--- src/rtl/uart_pkg.sv ---
// Shared definitions for the parametrised UART receiver: one-hot state
// encoding, parity-mode constants and a constant-evaluable ceil(log2).
package uart_pkg;

  typedef enum logic [4:0] {
    IDLE   = 5'b00001,
    START  = 5'b00010,
    DATA   = 5'b00100,
    PARITY = 5'b01000,
    STOP   = 5'b10000
  } state_e;

  localparam int PARITY_EVEN = 0;
  localparam int PARITY_ODD  = 1;

  // Never returns less than 1 so that counters always have at least one bit.
  function automatic int clog2(input int value);
    int r;
    r = 1;
    for (int i = 1; i < 31; i++) begin
      if ((1 << i) < value) r = i + 1;
    end
    return r;
  endfunction

endpackage

--- src/rtl/uart_rx_param_sync_2ff.sv ---
// Two-flop synchroniser for an asynchronous single-bit input; both stages
// come out of reset at RST_VAL so an idle-high line produces no false edge.
module sync_2ff #(
  parameter logic RST_VAL = 1'b1
) (
  input  logic clk,
  input  logic rst,
  input  logic d,
  output logic q
);

  logic [1:0] ff_q;
  logic [1:0] ff_d;

  always_comb ff_d = {ff_q[0], d};

  always_ff @(posedge clk or posedge rst) begin
    if (rst) ff_q <= {2{RST_VAL}};
    else     ff_q <= ff_d;
  end

  assign q = ff_q[1];

endmodule

--- src/rtl/uart_rx_param.sv ---
// Oversampled UART receiver with configurable data width, oversampling ratio,
// optional parity and stop length; reports parity and framing errors per frame.
module uart_rx_param #(
  parameter int DBIT       = 8,
  parameter int OVERSAMPLE = 16,
  parameter int SB_TICK    = 16,
  parameter int PARITY_EN  = 0,
  parameter int PARITY_ODD = 0
) (
  input  logic            clk,
  input  logic            reset,
  input  logic            s_tick,
  input  logic            rx,
  output logic [DBIT-1:0] dout,
  output logic            rx_done_tick,
  output logic            parity_err,
  output logic            frame_err,
  output logic            busy
);

  import uart_pkg::*;

  localparam int SMAX = (OVERSAMPLE > SB_TICK) ? OVERSAMPLE : SB_TICK;
  localparam int SW   = clog2(SMAX);
  localparam int NW   = clog2(DBIT);

  localparam logic [SW-1:0] S_MID  = SW'(OVERSAMPLE / 2 - 1);
  localparam logic [SW-1:0] S_BIT  = SW'(OVERSAMPLE - 1);
  localparam logic [SW-1:0] S_STOP = SW'(SB_TICK - 1);
  localparam logic [NW-1:0] N_LAST = NW'(DBIT - 1);
  localparam logic          ODD    = (PARITY_ODD == uart_pkg::PARITY_ODD);

  logic rx_s;

  state_e          state_q, state_d;
  logic [SW-1:0]   s_q, s_d;
  logic [NW-1:0]   n_q, n_d;
  logic [DBIT-1:0] b_q, b_d;
  logic            p_q, p_d;
  logic [DBIT-1:0] dout_q, dout_d;
  logic            done_q, done_d;
  logic            perr_q, perr_d;
  logic            ferr_q, ferr_d;
  logic            perr;

  sync_2ff #(.RST_VAL(1'b1)) u_sync (
    .clk (clk),
    .rst (reset),
    .d   (rx),
    .q   (rx_s)
  );

  // Odd parity inverts the even-parity error term.
  always_comb begin
    perr = 1'b0;
    if (PARITY_EN != 0) perr = (^b_q) ^ p_q ^ ODD;
  end

  always_comb begin
    state_d = state_q;
    s_d     = s_q;
    n_d     = n_q;
    b_d     = b_q;
    p_d     = p_q;
    dout_d  = dout_q;
    perr_d  = perr_q;
    ferr_d  = ferr_q;
    done_d  = 1'b0;
    if (s_tick) begin
      case (state_q)
        IDLE: begin
          if (!rx_s) begin
            state_d = START;
            s_d     = '0;
          end
        end
        START: begin
          if (s_q == S_MID) begin
            if (rx_s) begin
              state_d = IDLE;
            end else begin
              state_d = DATA;
              s_d     = '0;
              n_d     = '0;
            end
          end else begin
            s_d = s_q + SW'(1);
          end
        end
        DATA: begin
          if (s_q == S_BIT) begin
            b_d = {rx_s, b_q[DBIT-1:1]};
            s_d = '0;
            if (n_q == N_LAST) state_d = (PARITY_EN != 0) ? PARITY : STOP;
            else               n_d     = n_q + NW'(1);
          end else begin
            s_d = s_q + SW'(1);
          end
        end
        PARITY: begin
          if (s_q == S_BIT) begin
            p_d     = rx_s;
            s_d     = '0;
            state_d = STOP;
          end else begin
            s_d = s_q + SW'(1);
          end
        end
        STOP: begin
          // Leaving at the stop sample point keeps the next start edge visible.
          if (s_q == S_STOP) begin
            dout_d  = b_q;
            ferr_d  = ~rx_s;
            perr_d  = perr;
            done_d  = 1'b1;
            state_d = IDLE;
          end else begin
            s_d = s_q + SW'(1);
          end
        end
        default: state_d = IDLE;
      endcase
    end
  end

  always_ff @(posedge clk or posedge reset) begin
    if (reset) begin
      state_q <= IDLE;
      s_q     <= '0;
      n_q     <= '0;
      b_q     <= '0;
      p_q     <= 1'b0;
      dout_q  <= '0;
      done_q  <= 1'b0;
      perr_q  <= 1'b0;
      ferr_q  <= 1'b0;
    end else begin
      state_q <= state_d;
      s_q     <= s_d;
      n_q     <= n_d;
      b_q     <= b_d;
      p_q     <= p_d;
      dout_q  <= dout_d;
      done_q  <= done_d;
      perr_q  <= perr_d;
      ferr_q  <= ferr_d;
    end
  end

  assign dout         = dout_q;
  assign rx_done_tick = done_q;
  assign parity_err   = perr_q;
  assign frame_err    = ferr_q;
  assign busy         = (state_q != IDLE);

endmodule

--- config.mk ---
export PLATFORM = ihp-sg13g2
export DESIGN_NAME = uart_rx_param
export DESIGN_NICKNAME = d
export VERILOG_FILES = /design/src/rtl/uart_pkg.sv /design/src/rtl/uart_rx_param_sync_2ff.sv /design/src/rtl/uart_rx_param.sv
export SDC_FILE = /design/constraint.sdc
export NUM_CORES = 1
export LEC_CHECK = 0
export ABC_AREA = 1
export BUFFER_PORTS_ARGS = -buffer_cell sg13g2_buf_1
export CORE_UTILIZATION = 62
export DETAILED_ROUTE_END_ITERATION = 10
export PLACE_DENSITY = 0.85
export SKIP_CTS_REPAIR_TIMING = 1
export SYNTH_ARGS = -nofsm -noshare
export SYNTH_HDL_FRONTEND = slang
export SYNTH_SLANG_ARGS = --single-unit
--- constraint.sdc ---
create_clock -name clk -period 1.5 [get_ports clk]
set_input_delay 0.075 -clock clk [delete_from_list [all_inputs] [get_ports clk]]
set_output_delay 0.075 -clock clk [all_outputs]
set_load 0.02 [all_outputs]
==> results of run 1 <==
-- cell type report --
class / instances / area, um2 / share of cell area, %
sequential: 31 / 1520 / 51.2
multi-input combinational: 122 / 1050 / 35.5
timing repair buffer: 24 / 183 / 6.17
inverter: 21 / 118 / 3.97
clock buffer: 9 / 81.6 / 2.75
tie: 1 / 7.26 / 0.244
clock inverter: 1 / 5.44 / 0.183
-- worst max path at each step --
| stage | startpoint | to | slack [ns] | cells after the start |
|---|---|---|---|---|
| CTS | state_q[1]$_DFFE_PP0P_ | dout[5]$_DFFE_PP0P_ | 0.23 | 5 |
| detailed placement | s_q[0]$_DFFE_PP0P_ | dout[5]$_DFFE_PP0P_ | 0.31 | 7 |
| finish | state_q[1]$_DFFE_PP0P_ | dout[3]$_DFFE_PP0P_ | 0.24 | 5 |
| global placement | state_q[1]$_DFFE_PP0P_ | dout[5]$_DFFE_PP0P_ | 0.34 | 5 |
| global route | state_q[1]$_DFFE_PP0P_ | dout[5]$_DFFE_PP0P_ | 0.13 | 5 |
| floorplan | s_q[0]$_DFFE_PP0P_ | state_q[4]$_DFFE_PP0P_ | 0.59 | 9 |
-- logic make-up after synthesis --
logic type      synth area share (%)
other cells                    0.263
flops                           55.1
compound gates                  6.91
buf+inv                         6.45
simple gates                    30.7
mux                            0.658
-- state kept, by name, summed over array words and instances (netlist names) --
| signal | count |
|---|---|
| n_q | 3 |
| state_q | 4 |
| b_q | 8 |
| u_sync.ff_q | 2 |
| s_q | 4 |
| rx_done_tick | 1 |
| frame_err | 1 |
| dout | 8 |
-- where the power goes --
part	switching [mW]	internal [mW]
clock network	0.175	0.119
logic	0.265	0.139
registers	0.0612	1.23
total	0.502	1.49
-- synth_stat cells (all sizes together) --
library cell,count
a21oi,4
buf,5
dfrbpq,31
inv,21
mux2,1
nand2,63
nand2b,3
nand3,14
nand4,1
nor2,14
nor2b,3
nor3,1
o21ai,17
or2,1
tielo,1
-- layer usage --
layer / vias to the layer above / global-route usage, %
Metal1: 640 / -
Metal2: 547 / 16.5
Metal3: 46 / 9.43
Metal4: 4 / 0
Metal5: - / 0
-- worst max-delay path, stage by stage, from the launching register on --
cell and delay (ns):
sg13g2_dfrbpq_1 0.22, sg13g2_nand2b_1 0.14, sg13g2_nor2_1 0.14, sg13g2_nand3_1 0.31, sg13g2_buf_1 0.20, sg13g2_o21ai_1 0.11
==> results, run 1 <==
- In this run the tightest slew margin relative to its limit is 88.0%.
- In this run the critical register-to-register path is launched from state_q[1]$_DFFE_PP0P_.
- The number of max-fanout violations in the final report is 0.
- The clock root buffer master is sg13g2_buf_2.
- The critical-path maximum fanout is 8.
- The worst hold path passes through 3 cells.
- The number of rows created at floorplan is 17.
- The worst hold margin is 0.127 ns.
- The cell count after synthesis is 180.
- Across all setup checks in the final design, the least slack found is 0.235 ns.
- The classification of the worst-slack hold path is in2reg.
- The design draws 1.99 mW.
- Setup violations remaining at the end of the flow were counted as 0.
- The H-tree was split into 3 levels.
- The minimum clock period is 1.26 ns.
- The detail route stage leaves a number of antenna-violating nets equal to 0.
- The count of cells in the finished layout, fillers not included, comes to 209.
- After synthesis, the largest area contributor takes up 55.1% of total cell area.
- Cells fill 69.7% of the core in the end.
- The number of antenna diodes in the final layout is 0.
- The initial utilization of the core area, before any placement, comes to 64.8%.
- The well tap count is 0.
- The growth of design area from synthesis to finish is 7.63%.
- Detailed routing inserted a total of 1237 vias.
- The finished cells cover 2970 um2.
- The share of cells above drive strength 1 is 14.8%.
- For this block, the routed nets add up to 4.18 mm of wire.
- At the pin with the least slew margin, the transition time is 0.302 ns.
- The most frequent standard cell in the layout excluding fill and tap cells is sg13g2_nand2_1.
- The largest vdd supply drop is 5.60 mV.
- In this run the power density over the cells is 670 nW/um2.
- The worst hold endpoint is s_q[3]$_DFFE_PP0P_.
- Dividing the detail-routed wire length by the instance count gives 20.0 um.
- The per-instance average area after synthesis is approximately 15 um2.
- The total routing resource utilization after global routing is between 6 and 7%.
- The biggest area consumer among synthesized cells is sg13g2_dfrbpq_1.
- The arrival time reported for the critical path endpoint is 1.36 ns.
- The placed instances occupy a cell area of 2860 um2.
- The max-slew violation count is 0.
- The fmax is slightly below 800 MHz.
- The total number of nets in the final design is 214.
- The final cycle utilization of the critical path is roughly 84%.
- The initial antenna violation count was 0.
- Setup repair after global routing left no endpoint under its margin.
- The number of placed instances, taps included is between 150 and 200.
- After synthesis, the cell types taking the most area are sg13g2_dfrbpq_1 (55%), sg13g2_nand2_1 (14%), sg13g2_o21ai_1 (5.6%), sg13g2_nand3_1 (4.6%), sg13g2_nand2_2 (4.3%).
- The share of the Yosys chip area taken by registers is 55.1%.
- The clock slew seen by the registers of the worst setup and hold paths is 0.05 ns.
- The number of global-route vias before repair is 1244.
- In the routed layout, each cell is associated on average with a via count of a little under 6.
- Global routing finished with a remaining overflow of 0.
- The HPWL after detailed placement is 3.25 mm.
- The number of remaining DRC errors is 0.
- STA classifies the critical path endpoint as a register.
- The number of nets in the synthesized netlist is 184.
- The total of max-cap violations is 0.
- The port buffer count is 14.
- The detailed router finished its first iteration with between 70 and 80 violations.
- The top cell types in the final layout, fill and taps aside, are sg13g2_nand2_1 (52), sg13g2_dfrbpq_1 (31), sg13g2_buf_1 (23).
- The CTS tree is done.
- The largest net degree at the start of global routing is 9.
- The area of the core region is about 4300 um2.
- Timing analysis after detailed placement gives a worst setup slack of 0.311 ns.
- The analysis attributes to cell leakage a power of between 90 and 100 nW.
- For the final database, setup skew stands at 0.00823 ns.
- The floorplan step set the die height to 102 um.
- The flow ran to the end, and the final reports show no timing, DRC or antenna violations.
- The total number of clock tree sinks is 31.
- The filler cell count is 205.
- The worst register-to-register path has a setup slack of 0.24 ns.
- In the detailed route, the total length drawn on Metal4 is around 160 um.
- Before antenna repair, the detailed router went through 4 iterations.
- The global placement routability congestion is about 0.48.
- For this run, the number of Yosys warnings is 1.
- The total length of routed Metal3 wires is 1.73 mm.
- The required time of the worst setup path is 1.60 ns.
- The die covers 10300 um2.
- The top-level I/O count is 16.
- The later pin in the worst-skew pair is clocked with a latency of 0.23 ns.
- The worst setup path is of the reg2reg kind.
- The highest layer touched by signal routing is Metal5.
- The hold violation count in the final report is 0.
- The number of unique standard cell types used by synthesis is 22.
- The mapped netlist covers 2760 um2.
- The endpoint of the most critical register-to-register path is dout[3]$_DFFE_PP0P_.
- The routed length on Metal2 is 2.27 mm.
- Adding up every negative setup slack in the final design gives 0 ns.
- The post-synthesis sequential element count is 31.
- STA classifies the critical path startpoint as a register.
- The number of cells traversed by the worst register-to-register path is 5.
- Measured along the x axis, the die boundary spans roughly 100 um.
- The number of buffers on the longest clock path is 2.
- The beginning of the worst hold path is s_tick.
- The first-pass GRT wire length is 7.11 mm.
- The TritonCTS buffer count is 9.
Power figures use the tool's default switching activity.
==> run 2: changes to the inputs <==
--- a/config.mk
+++ b/config.mk
@@ -7,9 +7,9 @@
 export LEC_CHECK = 0
 export ABC_AREA = 1
 export BUFFER_PORTS_ARGS = -buffer_cell sg13g2_buf_1
-export CORE_UTILIZATION = 62
+export CORE_UTILIZATION = 57
 export DETAILED_ROUTE_END_ITERATION = 10
-export PLACE_DENSITY = 0.85
+export PLACE_DENSITY = 0.79
 export SKIP_CTS_REPAIR_TIMING = 1
 export SYNTH_ARGS = -nofsm -noshare
 export SYNTH_HDL_FRONTEND = slang
==> constraint.sdc (replaced) <==
create_clock -name clk -period 1.2 [get_ports clk]
set_input_delay 0.06 -clock clk [delete_from_list [all_inputs] [get_ports clk]]
set_output_delay 0.06 -clock clk [all_outputs]
set_load 0.02 [all_outputs]
==> results, run 2 (synthesized netlist as in run 1, its figures left out) <==
- The logic gate share of total power is 20.0%.
- Registers are responsible for 65.3% of the overall power.
- Detailed placement finished with a half-perimeter wire length of approximately 3.2 mm.
- The number of global-route vias before repair is ~1300.
- The finished layout holds 213 standard cells, fillers aside.
- The routed design could run at a clock period as short as 1.07 ns.
- Setup violations remaining at the end of the flow were counted as 0.
- At the end of routability-driven placement, the weighted congestion stood at 0.471.
- Setup total negative slack on the finished layout was measured at 0 ns.
- Setup repair after global routing left no endpoint under its margin.
- The net load switching power is between 600 and 700 uW.
- Per report_power, the clock group accounts for 14.7% of the total.
- Counting tap cells, the placed design contains a total of around 200 instances.
- The kind of launch point of the worst setup path is a register.
- The total of max-cap violations is 0.
- The worst setup path is of the reg2reg kind.
- The per-cell routed wire length is 19.4 um.
- The worst relative slew slack is 90.0%.
- The top cell types in the final layout, fill and taps aside, are sg13g2_nand2_1 (52), sg13g2_dfrbpq_1 (31), sg13g2_buf_1 (23).
- The CTS tree is done.
- Once placement finished, the instance area stood at 2890 um2.
- The clock reaches the later pin of the worst-skew pair after between 0.2 and 0.25 ns.
- The reg-to-reg setup timing slack is between 0.1 and 0.15 ns.
- The number of rows created at floorplan is 18.
- The critical-path maximum fanout is 8.
- After floorplanning, the core was sized to cover 4700 um2.
- The endpoint identified for the worst register-to-register timing path is state_q[1]$_DFFE_PP0P_.
- The area growth from synthesis to layout is 9.14%.
- The antenna diode instance count is 0.
- The worst hold margin is 0.114 ns.
- The final design area excluding fillers is 3010 um2.
- In the final layout, the share of cells above drive strength 1 is 16.4%.
- The port buffer count is 14.
- The classification of the worst-slack hold path is in2async.
- The number of cells traversed by the worst register-to-register path is 10.
- The hold violation count in the final report was 0.
- On the critical path, the stage with the largest delay is an instance of sg13g2_dfrbpq_1.
- For this run, design rule violations remaining after detail routing come to 0.
- The max-slew violation count is 0.
- The initial antenna violation count is 0.
- The pre-CTS setup slack is 0.0986 ns.
- The well tap count is 0.
- The number of design-rule violations left by the first detailed-router iteration is 70.
- The total overflow left after global routing is 0.
- The flow ran to the end, and the final reports show no timing, DRC or antenna violations.
- The top-level I/O count is 16.
- The starting density of the core is 58.6%.
- The horizontal die dimension is between 100 and 150 um.
- The TritonCTS buffer count is 9.
- In this run the remaining antenna-violating nets after routing total 0.
- The total routing resource utilization after global routing is 6.01%.
- The critical path goes through nand2_2 -> nor2_2 -> nand2_2 -> nand2b_2 -> nand2_2 -> nor2_2 -> buf_2 -> nand2_2 -> nand2_1 -> nand2_1.
- The floorplan step set the die height to about 100 um.
- The number of vias after detailed routing is ~1200.
- The cell with the most instances on the worst path is sg13g2_nand2_2.
- The clock root buffer master is sg13g2_buf_2.
- The worst-case IR drop observed on VDD is 10.9 mV.
- The transition time at the pin with the least slew margin is approximately 0.25 ns.
- The clock tree synthesis step divided the H-tree into 3 levels.
- The number of max-fanout violations in the final report came to 0.
- The worst register-to-register path begins at s_q[0]$_DFFE_PP0P_.
- After filler insertion, the fill cell instance count of the layout stands at 253.
- In this run the static leakage power is 117 nW.
- For this run, the slowest stage of the critical path takes 0.25 ns.
- The internal power of the cells is 1.86 mW.
- The final layout contains routed wiring with a total length of 4.13 mm.
- The floorplan step defined a die boundary enclosing roughly 11000 um2.
- The fmax is 932 MHz.
- Data on the critical path arrives at its endpoint at approximately 1.2 ns.
- For the worst setup path, the data required time is ~1.3 ns.
- CTS saw 31 sinks.
- The endpoint kind of the worst setup timing path is a register.
- Between clock sinks in the finished design, the worst skew comes to 0.00535 ns.
- The clock passes through at most 2 buffers.
- The worst path meets setup with about 0.13 ns of slack.
- The pre-antenna-repair detailed-routing pass consisted of 4 iterations.
- Leaving out fill and tap cells, the most frequent cell in the layout is sg13g2_nand2_1.
- The largest net degree at the start of global routing is 9.
- In the finished design, the share of the clock period the worst path needs comes to between 80% and 90%.
- The first global-routing pass estimated 7.11 mm of wire.
- After detailed routing, the number of vias per cell comes to 5.63.
- In this run switching power makes up between 20 and 25% of total power.
- The total number of nets in the final design is approximately 220.
- Dividing total power by cell area gives a power density of around 800 nW/um2.
- The clock slew seen by the registers of the worst setup and hold paths is 0.05 ns.
==> run 2: changes by cell type in the layout (fill, tap and decap cells not counted) <==
cell,delta
sg13g2_buf_4,+1
sg13g2_buf_2,+3
==> run 2: per-stage QoR <==
step / total power, mW / utilization [%]
2_1_floorplan: 2.00 / -
3_3_place_gp: 2.10 / 61.5
3_5_place_dp: 2.12 / 61.5
4_1_cts: 2.48 / 63.3
5_1_grt: 2.61 / 64.0
6_report: 2.47 / 64.0
==> run 2: worst max-delay path: cells and delay by family, from the launching register on <==
kind | cells | cell delay (ns)
buffers and inverters | 1 | 0.13
and+or+nand+nor | 9 | 0.56
DFF | 1 | 0.25
==> run 2: final cells by class <==
cell class / count / area, um2 / area share, %
repair buffers: 28 / 225 / 7.47
clock buffers: 9 / 81.6 / 2.71
tie cells: 1 / 7.26 / 0.241
flip-flops and latches: 31 / 1520 / 50.5
multi-input cells: 122 / 1050 / 35.0
clock inverters: 1 / 5.44 / 0.181
inverters: 21 / 118 / 3.92
==> run 2: worst max-delay path by stage <==
stage	end	slack [ns]	cells past startpoint	startpoint
final	state_q[1]$_DFFE_PP0P_	0.13	10	s_q[0]$_DFFE_PP0P_
after global routing	state_q[1]$_DFFE_PP0P_	0.01	10	s_q[0]$_DFFE_PP0P_
after CTS	state_q[1]$_DFFE_PP0P_	0.07	10	s_q[0]$_DFFE_PP0P_
after floorplan	state_q[4]$_DFFE_PP0P_	0.29	9	s_q[0]$_DFFE_PP0P_
after detailed placement	state_q[1]$_DFFE_PP0P_	0.1	10	s_q[0]$_DFFE_PP0P_
after global placement	state_q[1]$_DFFE_PP0P_	0.15	10	s_q[0]$_DFFE_PP0P_
==> run 2: per-layer routing <==
| layer | wire length (um) | vias to the layer above | global-route usage [%] |
|---|---|---|---|
| Metal5 | 0 | - | 0 |
| Metal2 | 2310 | 525 | 16.1 |
| Metal3 | 1670 | 24 | 8.65 |
| Metal1 | - | 650 | - |
| Metal4 | 153 | 0 | 0.316 |
==> run 2: power by group through the flow <==
stage                     clock network [mW]  registers, mW  logic [mW]
after floorplan                            0           1.61       0.389
after global placement                     0           1.62       0.477
after detailed placement                   0           1.63       0.488
after CTS                              0.376           1.61       0.492
after global routing                   0.416           1.62       0.568
final                                  0.362           1.61       0.493
==> run 3: changes to the inputs <==
--- a/config.mk
+++ b/config.mk
@@ -9,7 +9,7 @@
 export BUFFER_PORTS_ARGS = -buffer_cell sg13g2_buf_1
 export CORE_UTILIZATION = 57
 export DETAILED_ROUTE_END_ITERATION = 10
-export PLACE_DENSITY = 0.79
+export PLACE_DENSITY = 0.77
 export SKIP_CTS_REPAIR_TIMING = 1
 export SYNTH_ARGS = -nofsm -noshare
 export SYNTH_HDL_FRONTEND = slang
==> results, run 3 (synthesized netlist as in run 1, its figures left out) <==
- The final layout contains between 200 and 250 nets.
- The number of rows created at floorplan is 18.
- The top-level I/O count is 16.
- The HPWL after detailed placement is 3.19 mm.
- The final cycle utilization of the critical path is between 90% and 100%.
- The detailed router put a total of roughly 2.3 mm of wire on Metal2.
- The classification of the worst-slack hold path is in2reg.
- The total number of clock tree sinks is 31.
- The per-cell routed wire length is ~19 um.
- The hold violation count in the final report is 0.
- The kind of launch point of the worst setup path is a register.
- The source-to-sink clock delay at the later pin of the worst-skew pair is 0.24 ns.
- The ratio of routed vias to standard cells is around 5.6.
- The routed length on Metal4 is 111 um.
- For this run, the total global-route usage over all layers was measured as 5.82%.
- The power per cell area is 820 nW/um2.
- Clock tree synthesis selected as its root buffer the cell sg13g2_buf_2.
- From left edge to right edge, the die measures between 100 and 150 um.
- The die covers between 10000 and 15000 um2.
- The final wirelength is around 4 mm.
- The total of max-cap violations is 0.
- The top routing layer in use is Metal4.
- The initial utilization of the core area, before any placement, comes to approximately three fifths.
- Data on the critical path is required at its endpoint by 1.30 ns.
- The region available for standard cell placement spans 4700 um2.
- Of the cells placed in the final design, the portion with a size suffix greater than 1 is 16.3%.
- At the worst endpoint, the arrival time is roughly 1.2 ns.
- The overall power is 2.48 mW.
- Leaving out fill and tap cells, the most frequent cells in the layout are sg13g2_nand2_1 (52), sg13g2_dfrbpq_1 (31), sg13g2_buf_1 (25).
- Port buffering added 14 buffers.
- The leakage power of the design is 115 nW.
- In this run the number of H-tree levels came out at 3.
- The worst relative slew slack is 91.1%.
- The transition time at the pin with the least slew margin is 0.223 ns.
- Before CTS, the worst setup slack after placement is 0.0457 ns.
- The pre-antenna-repair detailed-routing pass consisted of 4 iterations.
- From synthesis to final layout, the design area changed by 9.67%.
- The first-pass GRT wire length is 6.72 mm.
- Derived from the worst setup path, the maximum achievable clock frequency is 915 MHz.
- The die is 105 um tall.
- The CTS tree is done.
- The initial antenna violation count is 0.
- TritonCTS created 9 clock buffers.
- The critical path in this run is classified as reg2reg.
- STA classifies the critical path endpoint as a register.
- The number of design-rule violations left by the first detailed-router iteration is 87.
- The share of the core filled with cells is 64.3%.
- The number of buffers on the longest clock path is 2.
- The number of global-route vias before repair came to 1182.
- The minimum clock period is ~1.1 ns.
- In the detailed route, the total length drawn on Metal3 is ~1.7 mm.
- The repair_antennas step left the layout with diodes totalling 0.
- The global placement routability congestion is 0.457.
- The most frequent standard cell in the layout excluding fill and tap cells is sg13g2_nand2_1.
- The largest net degree at the start of global routing is 9.
- The max-slew violation count is 0.
- The number of vias after detailed routing is 1208.
- In the post-route analysis, the smallest setup slack over all paths is 0.107 ns.
- The flow inserted 0 tap cells.
- In this run the remaining antenna-violating nets after routing total 0.
- Clock-pin slew was measured on the worst setup and hold paths at 0.05 ns.
- For the final database, setup skew stands at a little over 0.008 ns.
- Summed over all layers, the global routing overflow is 0.
- The largest vdd supply drop is 8.14 mV.
- The number of remaining DRC errors is 0.
- The sum of negative setup slack is 0 ns.
- The number of max-fanout violations in the final report is 0.
- Of all nets on the critical path, the largest fanout is 7.
- The flow ran to the end, and the final reports show no timing, DRC or antenna violations.
- Setup repair after global routing left no endpoint under its margin.
- The worst hold margin is 0.113 ns.
- The count of endpoints failing setup in the final report is 0.
[run 3: changes by cell type in the layout (fill, tap and decap cells not counted)]
cell / change
sg13g2_buf_1: +2
[run 3: metal layers]
metal / track usage [%] / up-vias
Metal5: 0 / -
Metal4: 0 / 0
Metal3: 9.02 / 27
Metal2: 15.0 / 528
Metal1: - / 653
[run 3: power breakdown]
| part | total [mW] | switching [mW] | internal [mW] |
|---|---|---|---|
| registers | 1.61 | 0.0761 | 1.54 |
| logic | 0.500 | 0.324 | 0.176 |
| clock network | 0.369 | 0.220 | 0.149 |
[run 3: final cells by class]
cell class | instances | area (um2)
Multi-Input combinational cell | 122 | 1050
Timing Repair Buffer | 30 | 240
Fill cell | 261 | 1680
Clock inverter | 1 | 5.44
Tie cell | 1 | 7.26
Clock buffer | 9 | 81.6
Sequential cell | 31 | 1520
Inverter | 21 | 118
[run 3: stage by stage]
| step | instance area [um2] | std cells |
|---|---|---|
| after global routing | 3020 | 215 |
| after global placement | 2900 | 202 |
| after floorplan | 2760 | 180 |
| final | 3020 | 215 |
| after detailed placement | 2900 | 202 |
| after CTS | 2980 | 212 |
[run 3: final timing paths]
kind / cells after the start / endpoint / from / slack [ns]
worst max register to register: 7 / b_q[6]$_DFFE_PP0P_ / s_q[0]$_DFFE_PP0P_ / 0.11
min in group asynchronous: 2 / dout[4]$_DFFE_PP0P_ / reset / 0.16
worst min-delay path: 3 / s_q[3]$_DFFE_PP0P_ / s_tick / 0.11
worst min register to register: 0 / u_sync.ff_q[1]$_DFF_PP1_ / u_sync.ff_q[0]$_DFF_PP1_ / 0.20
worst max-delay path: 7 / b_q[6]$_DFFE_PP0P_ / s_q[0]$_DFFE_PP0P_ / 0.11
max in group asynchronous: 3 / dout[0]$_DFFE_PP0P_ / reset / 0.74
[run 3: critical path, stage by stage (launching register included)]
cell	delay (ns)
sg13g2_dfrbpq_1	0.25
sg13g2_nand2_2	0.09
sg13g2_nor2_2	0.09
sg13g2_nand2_2	0.08
sg13g2_inv_2	0.05
sg13g2_nand3_1	0.14
sg13g2_buf_2	0.15
sg13g2_o21ai_1	0.11
